## src/rtl/program_counter_ras.sv

```systemverilog
// Fetch-stage program counter with stall, jump, and a circular return-address stack.
// Call/return redirect fetch directly from the stack, and ras_error latches any over/underflow.
module program_counter_ras #(
    parameter int unsigned      WIDTH        = 32,
    parameter logic [WIDTH-1:0] RESET_VECTOR = '0,
    parameter int unsigned      STEP         = 4,
    parameter int unsigned      RAS_DEPTH    = 4
) (
    input  logic             clock,
    input  logic             reset,
    input  logic             stall,
    input  logic             enable_overwrite,
    input  logic [WIDTH-1:0] overwrite_value,
    input  logic             call,
    input  logic             ret,
    output logic [WIDTH-1:0] pc_value,
    output logic             ras_empty,
    output logic             ras_full,
    output logic             ras_error
);

    localparam int unsigned PTR_W = (RAS_DEPTH > 1) ? $clog2(RAS_DEPTH) : 1;
    localparam int unsigned CNT_W = $clog2(RAS_DEPTH + 1);
    localparam logic [CNT_W-1:0] CNT_FULL = CNT_W'(RAS_DEPTH);

    logic [WIDTH-1:0] pc_q, pc_d;
    logic [PTR_W-1:0] top_q, top_d;
    logic [CNT_W-1:0] count_q, count_d;
    logic             error_q, error_d;
    logic [WIDTH-1:0] ras_q [RAS_DEPTH];

    logic             rasWe;
    logic [PTR_W-1:0] rasWaddr;
    logic [WIDTH-1:0] rasWdata;
    logic [WIDTH-1:0] nextSeq;
    logic             isEmpty;
    logic             isFull;

    assign nextSeq = pc_q + WIDTH'(STEP);
    assign isEmpty = (count_q == '0);
    assign isFull  = (count_q == CNT_FULL);

    // Push onto a full stack advances top past the oldest entry, overwriting it.
    always_comb begin
        pc_d     = pc_q;
        top_d    = top_q;
        count_d  = count_q;
        error_d  = error_q;
        rasWe    = 1'b0;
        rasWaddr = top_q;
        rasWdata = nextSeq;
        if (stall) begin
            pc_d = pc_q;
        end else if (call && ret && !isEmpty) begin
            pc_d     = overwrite_value;
            rasWe    = 1'b1;
            rasWaddr = top_q;
        end else if (ret && !call) begin
            if (!isEmpty) begin
                pc_d    = ras_q[top_q];
                top_d   = top_q - 1'b1;
                count_d = count_q - 1'b1;
            end else begin
                pc_d    = nextSeq;
                error_d = 1'b1;
            end
        end else if (call) begin
            pc_d     = overwrite_value;
            rasWe    = 1'b1;
            rasWaddr = top_q + 1'b1;
            top_d    = top_q + 1'b1;
            if (isFull) begin
                error_d = 1'b1;
            end else begin
                count_d = count_q + 1'b1;
            end
        end else if (enable_overwrite) begin
            pc_d = overwrite_value;
        end else begin
            pc_d = nextSeq;
        end
    end

    always_ff @(posedge clock or posedge reset) begin
        if (reset) begin
            pc_q    <= RESET_VECTOR;
            top_q   <= '0;
            count_q <= '0;
            error_q <= 1'b0;
        end else begin
            pc_q    <= pc_d;
            top_q   <= top_d;
            count_q <= count_d;
            error_q <= error_d;
        end
    end

    // Entry contents are don't-care after reset, so the storage carries no reset.
    always_ff @(posedge clock) begin
        if (rasWe) begin
            ras_q[rasWaddr] <= rasWdata;
        end
    end

    assign pc_value  = pc_q;
    assign ras_empty = isEmpty;
    assign ras_full  = isFull;
    assign ras_error = error_q;

endmodule

```

## config.mk

```make
export PLATFORM = asap7
export DESIGN_NAME = program_counter_ras
export DESIGN_NICKNAME = d
export VERILOG_FILES = /design/src/rtl/program_counter_ras.sv
export SDC_FILE = /design/constraint.sdc
export NUM_CORES = 1
export LEC_CHECK = 0
export BUFFER_PORTS_ARGS = -buffer_cell BUFx2_ASAP7_75t_R
export CAP_MARGIN = 20
export CORE_MARGIN = 1
export CORE_UTILIZATION = 50
export CORNER = TC
export DETAILED_ROUTE_END_ITERATION = 8
export PLACE_DENSITY = 0.72
export SLEW_MARGIN = 20
export SYNTH_ARGS = -nofsm -noshare
export SYNTH_HDL_FRONTEND = slang
export SYNTH_SLANG_ARGS = --single-unit
export TNS_END_PERCENT = 30
```

## constraint.sdc

```tcl
# times in ps, capacitances in fF
create_clock -name clock -period 686 [get_ports clock]
set_input_delay 137.2 -clock clock [delete_from_list [all_inputs] [get_ports clock]]
set_output_delay 137.2 -clock clock [all_outputs]
set_load 2 [all_outputs]
```

==> results of run 1 <==
power by group through the flow:
| stage | sequential [W] | combinational [W] | clock (W) |
|---|---|---|---|
| floorplan | 0.000607 | 0.000588 | 0 |
| global placement | 0.000628 | 0.000632 | 0 |
| detailed placement | 0.000629 | 0.000637 | 0 |
| CTS | 0.000619 | 0.000641 | 0.000271 |
| global route | 0.000627 | 0.000673 | 0.000280 |
| finish | 0.000619 | 0.000641 | 0.000270 |
through the flow:
step                      util (%)  area (sq um)  instances  hold WS [ps]
after detailed placement      53.4           137       1182          53.0
after global routing          55.6           143       1214          54.2
after CTS                     55.6           143       1214          52.9
after global placement        53.1           137       1178          52.7
after floorplan                  -           133       1055          51.4
final                         55.6           143       1214          52.7
worst max-delay path: cells and delay by family, from the launching register on:
family	cells	cell delay, ps
AO/OA/AOI/OAI	3	141
buffers and inverters	2	144
flip-flops	1	109
AND/OR/NAND/NOR	1	41
metal layers:
metal | vias up | GRT usage (%) | share of wire, %
M5 | 0 | 2.09 | 2.4
M7 | - | 0 | 0
M3 | 520 | 20.5 | 50
M2 | 5144 | 24.3 | 38
M1 | 3528 | - | -
M4 | 76 | 2.45 | 9.3
M6 | 0 | 0 | 0
final timing paths:
path / from / to / slack, ps / cells after the start
setup / recovery: top_q[0] / ras_q[1][27] / 217 / 6
setup reg to reg: top_q[0] / ras_q[1][27] / 217 / 6
min in group asynchronous: reset / pc_value[8] / 89 / 3
hold reg to reg: ras_q[1][22] / ras_q[1][22] / 53 / 1
max in group asynchronous: reset / pc_value[20] / 554 / 3
hold / removal: ras_q[1][22] / ras_q[1][22] / 53 / 1
cell usage in the layout, fill, tap and decap left out, types with 20 or more instances in the layout:
cell type / Yosys / final
INVx1: 108 / 108
OA211x2: 64 / 64
OA21x2: 77 / 77
DFFHQNx1: 128 / 128
AND2x2: 50 / 50
BUFx2: 71 / 72
NOR2x1: 69 / 69
OR3x1: 23 / 23
NAND2x1: 106 / 106
TIEHIx1: 1 / 38
DFFASRHQNx1: 38 / 38
AO21x1: 125 / 125
AO221x1: 20 / 20
Yosys cell counts, types with 4 or more instances:
master       instances
AND2x2              50
BUFx2               71
AOI221x1             4
XNOR2x2             19
OA211x2             64
AO31x2               8
AND3x1               6
AO22x2               6
AO21x1             125
OR5x1                4
AOI211x1             4
NAND2x1            106
INVx1              108
DFFASRHQNx1         38
OA21x2              77
XNOR2x1              6
AO221x1             20
AO22x1               5
OR4x1               13
OR3x1               23
AO32x1               4
NOR2x1              69
OAI21x1             16
DFFHQNx1           128
OR2x2               17
OA22x2               4
flip-flops by register name (all words and copies together) (netlist names):
name,flops
ras_q,128
ras_error,1
count_q,3
top_q,2
pc_value,32
layout make-up:
class                           instances  area [sq um]  share of cell area, %
Multi-Input combinational cell        665          68.8                   48.1
Sequential cell                       166          51.7                   36.2
Timing Repair Buffer                   86          6.88                   4.81
Inverter                              109          4.78                   3.35
Clock buffer                           22          4.68                   3.27
Tap cell                              118          3.44                   2.41
Tie cell                               38          1.66                   1.16
Clock inverter                         10         0.977                  0.683
cell families after synthesis:
| kind of cell | count (synthesis) | synth area share (%) |
|---|---|---|
| AO/OA/AOI/OAI | 344 | 29.0 |
| buffers and inverters | 186 | 8.12 |
| flip-flops | 166 | 39.4 |
| adder cells (fa/ha/maj) | 1 | 0.156 |
| XOR/XNOR | 26 | 3.24 |
| other | 1 | 0.0333 |
| AND/OR/NAND/NOR | 294 | 20.0 |
==> results.toml, run 1 <==
[run_status]
status = "complete, no violations"

[placed_design]
gp_congestion = 0.557
dpl.hpwl_microns = 1710
portBuffers = 72
dp_slack_ps = 185

[clock_tree]
cts-hold-fix-buffers = 0
clock_sinks = 166
cts_buffers = 17
h-tree-depth = 4
clk_pin_slew_worst_paths_ps = 18
ctsResizeCount = 0
clock_latency_ps = 87
cts_tree = "built"
cts-root-buf = "BUFx4"
clockBufferDepth = 2
cts_setup_buffers = 0

[route]
routed_wl_microns = 2730
wl_m4_microns = 253
drc = 0
m3_wirelength_microns = 1360
routedWlPerCell_microns = 2.25
drtIter0Drc = 219
num_vias = 9268
wl_m2_microns = 1050
dr.pass1.iters = 4
vias_per_cell = 7.63
ant_nets = 0

[sta]
hold_viol_final = 0
rsz0062_at_grt = "no"
final_max_slew_viol_count = 0
relSlewSlack_pct = 27.8
worst_pin_slew_ps = 231
report.final.setup_viol = 0
fmax_mhz = 2130
layout_setup_ws_ps = 217
fin_tns_setup_ps = 0
finalCritPeriodShare_pct = 68.3
finClkSkew_ps = 7.68
fin_crit_ps = 469

[synth]
yosysWarnings = 1
ys_seq_area_share_pct = 39.4
ys_types = 38
synth_seq_cells = 166
synthArstFlopShare_pct = 22.9
syn-cell-area_sq_um = 131
synth_top_area_share_pct = 28.4
synthFlopType = "DFFHQNx1"
synth_top_area_cell = "DFFHQNx1"
avgSynthCellArea_sq_um = 0.129
synth_cells = 1018
synth_top_cells_by_area = "DFFHQNx1 28%, DFFASRHQNx1 11%, AO21x1 8.3%, NAND2x1 7.1%, OA21x2 6.0%"

[pwr]
finalPower_w = 0.00153
netSwitchingPower_w = 0.000522
pwr-share-seq_pct = 40.5
leakagePower_nw = 110
p_comb_share_pct = 41.9
power.density_mw_per_mm2 = 10700
p_clk_share_pct = 17.6
max-vdd-ir-drop_uv = 3620
swShare_pct = 34.1
power.internal_w = 0.00101

[final_layout]
syn2layout_area_growth_pct = 8.93
fill_cells = 1401
layout.nets = 1122
drive_above_1_share_pct = 33.4
diodes = 0

[grt]
grt.total_usage_pct = 10.1
grt_first_pass_wirelength_microns = 4220
grt_pass1_vias = 8251
grt_start_max_net_pins = 115
grt_remaining_overflow = 0

[critical_path]
cpMaxStageDelayCell = "DFFASRHQNx1"
worst_ep_arrival_time_ps = 542
crit_path_end_kind = "flop"
worstPathMaxFanout = 33
worst_setup_path_start_kind = "flop"
required_ps = 759
crit_type = "flop to flop"
worstPathCellList = "INVx1, AND3x1, OA211x2, BUFx6f, OA21x2, AO21x1"
max_stage_delay_ps = 109

[floorplanning]
die_y_microns = 18.2
dieArea_sq_um = 331
coreArea_sq_um = 257
placementRows = 59
io_pins = 73
initial_core_util_pct = 51.0
die_w_microns = 18.2

[min_path]
holdCritPathClass = "flop to flop"

[job]
max_cap_viol_count = 0
Note: power is estimated with default switching activity, not from simulation.
==> run 2: changes to the inputs <==
--- a/config.mk
+++ b/config.mk
@@ -11,7 +11,7 @@
 export CORE_UTILIZATION = 50
 export CORNER = TC
 export DETAILED_ROUTE_END_ITERATION = 8
-export PLACE_DENSITY = 0.72
+export PLACE_DENSITY = 0.75
 export SLEW_MARGIN = 20
 export SYNTH_ARGS = -nofsm -noshare
 export SYNTH_HDL_FRONTEND = slang
==> constraint.sdc (replaced) <==
# times in ps, capacitances in fF
create_clock -name clock -period 405 [get_ports clock]
set_input_delay 81 -clock clock [delete_from_list [all_inputs] [get_ports clock]]
set_output_delay 81 -clock clock [all_outputs]
set_load 2 [all_outputs]
==> run 2 against run 1 <==
- global-route usage rose by 0.12 points
- setup slack got worse by 190 ps
- core utilization up 0.80 points
- cell count up 2.0%
- sequential share of layout area fell by 0.51 points
- clock power is 60% higher
- register-to-register slack worse by 190 ps
- count of clock-buffer cells in the layout shrank 3
- first-iteration DRC count fell by 19%
- hold slack got worse by 27 ps
- critical path type unchanged
==> results.toml, run 2 (synthesis results as in run 1) <==
[route]
routed_wl_microns = 2750
m3_wirelength_microns = 1360
vias_per_cell = 7.50
dr.pass1.iters = 4
drtIter0Drc = 178
ant_nets = 0
wl_m4_microns = 287
wl_m2_microns = 1020
drc = 0
routedWlPerCell_microns = 2.22
num_vias = 9283

[placed_design]
portBuffers = 72
postPlaceCellArea_sq_um = 139
dp_slack_ps = 32.5
gp_congestion = 0.567
dpl.hpwl_microns = 1860

[floorplanning]
die_y_microns = 18.2
initial_core_util_pct = 51.0
placementRows = 59
coreArea_sq_um = 257
io_pins = 73
dieArea_sq_um = 331
die_w_microns = 18.2

[sta]
fmax_mhz = 2650
report.final.setup_viol = 0
rsz0062_at_grt = "no"
layout_setup_ws_ps = 27.1
final_max_slew_viol_count = 0
finClkSkew_ps = 7.24
hold_viol_final = 0
fin_tns_setup_ps = 0
worst_pin_slew_ps = 167
fin_crit_ps = 378
relSlewSlack_pct = 47.8
finalCritPeriodShare_pct = 93.3

[grt]
grt_remaining_overflow = 0
grt.total_usage_pct = 10.2
grt_pass1_vias = 8542
grt_first_pass_wirelength_microns = 4300
grt_start_max_net_pins = 89

[final_layout]
drive_above_1_share_pct = 34.8
layout.nets = 1146
diodes = 0
layout_commonest_cell = "DFFHQNx1"
regMostFlops = "ras_q"
largest_reg_flops = 128
stdcell_area_sq_um = 145
fill_cells = 1342
syn2layout_area_growth_pct = 10.5
mostFrequentLayoutCells = "128 x DFFHQNx1, 125 x AO21x1, 108 x INVx1"

[critical_path]
worstPathCellList = "OR4x1, OR4x1, OR4x1, OAI21x1, OA211x2"
path_buf_inv = 0
crit_path_end_kind = "flop"
worst_ep_arrival_time_ps = 443
crit_top_cell = "OR4x1"
required_ps = 470
cpMaxStageDelayCell = "OR4x1"
critPathTopFamily = "simple AND/OR/NAND/NOR gates"
max_stage_delay_ps = 83
worstPathMaxFanout = 14
crit_type = "flop to flop"
worst_setup_path_start_kind = "flop"

[clock_tree]
clk_pin_slew_worst_paths_ps = 17
clockBufferDepth = 2
h-tree-depth = 4
cts-root-buf = "BUFx4"
cts_tree = "built"
ctsResizeCount = 0
cts_buffers = 17
clock_sinks = 166
cts_setup_buffers = 0
cts-hold-fix-buffers = 0
clock_latency_ps = 87

[run_status]
status = "complete, no violations"

[job]
max_cap_viol_count = 0

[min_path]
holdCritPathClass = "primary input to flop"

[pwr]
max-vdd-ir-drop_uv = 6890
finalPower_w = 0.00259
leakagePower_nw = 113
power.density_mw_per_mm2 = 17900
-- run 2: cell types whose count changed in the layout (fill, tap and decap cells not counted), sizes merged --
cell     change
BUF         +21
CKINVDC      +1
INV          +2
-- run 2: worst paths after layout --
| check | slack, ps | endpoint | startpoint | cells past startpoint |
|---|---|---|---|---|
| worst min register to register | 53 | ras_q[1][22] | ras_q[1][22] | 1 |
| worst min-delay path | 26 | pc_value[19] | overwrite_value[19] | 3 |
| max in group asynchronous | 325 | pc_value[22] | reset | 3 |
| worst max-delay path | 27 | pc_value[29] | pc_value[10] | 5 |
| worst max register to register | 27 | pc_value[29] | pc_value[10] | 5 |
| min in group asynchronous | 33 | ras_error | reset | 3 |
-- run 2: stage by stage --
stage	hold WS [ps]	instances	utilization, %
finish	26.0	1238	56.4
global route	23.0	1238	56.4
CTS	24.8	1238	56.4
detailed placement	53.2	1206	54.2
global placement	52.6	1206	54.2
floorplan	51.4	1055	-
-- run 2: worst min-delay path, stage by stage --
cell	delay (ps)
BUFx2	17
AOI21x1	11
AOI221x1	15
-- run 2: layout make-up --
type                    instances  area, sq um  area share (%)
multi-input cells             665         68.8            47.4
flip-flops and latches        166         51.7            35.7
repair buffers                110         9.10            6.28
inverters                     109         4.78            3.30
clock buffers                  19         3.92            2.71
well taps                     118         3.44            2.37
tie cells                      38         1.66            1.15
clock inverters                13         1.57            1.09
-- run 2: power by group --
group | switching, W | total, W | leakage, nW | internal (W)
combinational | 0.000526 | 0.00112 | 69.4 | 0.000598
clock | 0.000211 | 0.000432 | 7.61 | 0.000222
sequential | 0.000167 | 0.00104 | 36.1 | 0.000869
total | 0.000904 | 0.00259 | 113 | 0.00169
-- run 2: metal layers --
layer | vias to the layer above | share of wire (%) | GRT usage, %
M2 | 5047 | 37 | 24.2
M4 | 85 | 10 | 2.27
M1 | 3576 | - | -
M6 | 0 | 0 | 0
M7 | - | 0 | 0
M3 | 575 | 50 | 20.9
M5 | 0 | 2.7 | 2.50
==> run 3: changes to the inputs <==
--- a/config.mk
+++ b/config.mk
@@ -5,13 +5,14 @@
 export SDC_FILE = /design/constraint.sdc
 export NUM_CORES = 1
 export LEC_CHECK = 0
+export ABC_AREA = 1
 export BUFFER_PORTS_ARGS = -buffer_cell BUFx2_ASAP7_75t_R
 export CAP_MARGIN = 20
 export CORE_MARGIN = 1
 export CORE_UTILIZATION = 50
 export CORNER = TC
 export DETAILED_ROUTE_END_ITERATION = 8
-export PLACE_DENSITY = 0.75
+export PLACE_DENSITY = 0.74
 export SLEW_MARGIN = 20
 export SYNTH_ARGS = -nofsm -noshare
 export SYNTH_HDL_FRONTEND = slang
==> run 3 against run 2 <==
- flip-flop and latch count unchanged
- first-iteration DRC count down 13%
- hold slack got worse by 11 ps
- maximum frequency is 4.1% higher
- register-to-register slack improved by 15 ps
- routed wire length rose by 14%
- combinational power is 15% higher
- critical path depth rose by 4
- power rose by 3.2%
- cell area rose by 11%
- global-route usage is 0.32 points higher
==> results.toml, run 3 <==
[pwr]
max-vdd-ir-drop_uv = 5440
power.density_mw_per_mm2 = 16600
leakagePower_nw = 117

[synth]
ys_types = 33
yosys-top-cells-count = "205 x INVx1, 204 x OAI21x1, 158 x NOR2x1, 128 x DFFHQNx1, 64 x NAND2x1"
ys_seq_area_share_pct = 35.0
synth_top_area_cell = "DFFHQNx1"
avgSynthCellArea_sq_um = 0.125
yosysMostFrequentCell = "INVx1"
synth_top_cells_by_area = "DFFHQNx1 25%, OAI21x1 16%, DFFASRHQNx1 9.8%, NOR2x1 9.4%, INVx1 6.1%"
synth_top_area_share_pct = 25.3
yosysWarnings = 1
synth_cells = 1182
synth_seq_cells = 166
synthFlopType = "DFFHQNx1"
synthArstFlopShare_pct = 22.9
syn-cell-area_sq_um = 148

[route]
routed_wl_microns = 3130
dr.pass1.iters = 4
drc = 0
wl_m2_microns = 1270
routedWlPerCell_microns = 2.22
drtIter0Drc = 154
vias_per_cell = 7.19
m3_wirelength_microns = 1510
ant_nets = 0
num_vias = 10165
wl_m4_microns = 302

[placed_design]
gp_congestion = 0.561
dpl.hpwl_microns = 2230
portBuffers = 72

[sta]
fin_tns_setup_ps = 0
worst_pin_slew_ps = 141
report.final.setup_viol = 0
finClkSkew_ps = 6.69
whs_ps = 14.5
fin_crit_ps = 363
rsz0062_at_grt = "no"
fmax_mhz = 2750
finalCritPeriodShare_pct = 89.7
hold_viol_final = 0
final_max_slew_viol_count = 0
relSlewSlack_pct = 55.9

[job]
max_cap_viol_count = 0

[grt]
grt_remaining_overflow = 0
grt_first_pass_wirelength_microns = 4860
grt_start_max_net_pins = 65
grt.total_usage_pct = 10.6
grt_pass1_vias = 9090

[final_layout]
fill_cells = 1584
drive_above_1_share_pct = 21.1
mostFrequentLayoutCells = "205 x INVx1, 204 x OAI21x1, 158 x NOR2x1"
layout_commonest_cell = "INVx1"
layout.nets = 1313
largest_reg_flops = 128
postLayoutCoreUtil_pct = 55.3
regMostFlops = "ras_q"
syn2layout_area_growth_pct = 8.94
diodes = 0

[floorplanning]
die_y_microns = 19.2
initial_core_util_pct = 50.7
dieArea_sq_um = 368
io_pins = 73
placementRows = 63
coreArea_sq_um = 291
die_w_microns = 19.2

[critical_path]
crit_type = "flop to flop"
reg2reg_slack_ps = 42
required_ps = 476
cpMaxStageDelayCell = "DFFASRHQNx1"
worstPathMaxFanout = 64
worstPathCellList = "NAND2x2, NOR2x2, NOR2x2, NOR2x1, XOR2x2, NAND2x1, BUFx6f, OAI21x1, OAI21x1"
crit_path_end_kind = "flop"
worst_ep_arrival_time_ps = 434
max_stage_delay_ps = 77
worst_setup_path_start_kind = "flop"

[clock_tree]
clk_pin_slew_worst_paths_ps = 20
cts-hold-fix-buffers = 0
cts_buffers = 17
clock_sinks = 166
clockBufferDepth = 2
clock_latency_ps = 88
ctsResizeCount = 0
cts_setup_buffers = 0
cts-root-buf = "BUFx4"
cts_tree = "built"
h-tree-depth = 4

[min_path]
holdCritPathClass = "primary input to flop"

[run_status]
status = "complete, no violations"
-- run 3: final cells by class --
| class | instances | area, sq um | share of cell area, % |
|---|---|---|---|
| Clock buffer | 20 | 3.99 | 2.48 |
| Clock inverter | 12 | 1.34 | 0.834 |
| Inverter | 212 | 9.42 | 5.85 |
| Multi-Input combinational cell | 731 | 80.0 | 49.7 |
| Sequential cell | 166 | 51.7 | 32.1 |
| Tap cell | 126 | 3.67 | 2.28 |
| Tie cell | 38 | 1.66 | 1.03 |
| Timing Repair Buffer | 108 | 9.10 | 5.65 |
-- run 3: worst paths after layout --
path,start,end,cells past startpoint
hold / removal,overwrite_value[0],pc_value[0],3
setup / recovery,count_q[0],ras_q[2][22],9
max in group asynchronous,reset,pc_value[24],3
setup reg to reg,count_q[0],ras_q[2][22],9
hold reg to reg,ras_error,ras_error,1
min in group asynchronous,reset,pc_value[8],3
-- run 3: cells by family after synthesis --
family | after synthesis | synth area share [%]
flip-flops | 166 | 35.0
XOR/XNOR | 30 | 3.26
adder cells (fa/ha/maj) | 1 | 0.138
other | 1 | 0.0296
AO/OA/AOI/OAI | 408 | 32.3
buffers and inverters | 284 | 10.8
AND/OR/NAND/NOR | 292 | 18.5
-- run 3: where the power goes --
group / total (W) / switching, W / internal [W] / leakage, nW
clock network: 0.000425 / 0.000204 / 0.000220 / 7.32
logic: 0.00129 / 0.000810 / 0.000479 / 73.2
registers: 0.000962 / 0.000109 / 0.000853 / 36.2
total: 0.00268 / 0.00112 / 0.00155 / 117
-- run 3: through the flow --
stage	std cells	total power, W	worst slack, ps	cell area [sq um]
after floorplan	1219	0.00211	68.9	149
after global placement	1381	0.00225	38.2	156
after detailed placement	1381	0.00226	32.8	156
after CTS	1413	0.00268	47.1	161
after global routing	1413	0.00277	33.9	161
final	1413	0.00268	41.9	161
-- run 3: layer usage --
metal  global-route usage [%]  vias to the layer above  part of all wire (%)
M7                          0                        -                     0
M6                          0                        0                     0
M5                       2.09                        0                   1.7
M4                       2.09                       54                   9.6
M3                       21.0                      548                    48
M2                       26.2                     5644                    40
M1                          -                     3919                     -
-- run 3: worst max-delay path, delay by kind of cell, from the launching register on --
family	cells	cell delay (ps)
AOI/OAI and AO/OA	2	37
DFF	1	77
xor gates and xnor gates	1	36
buffers and inverters	1	64
and+or+nand+nor	5	110
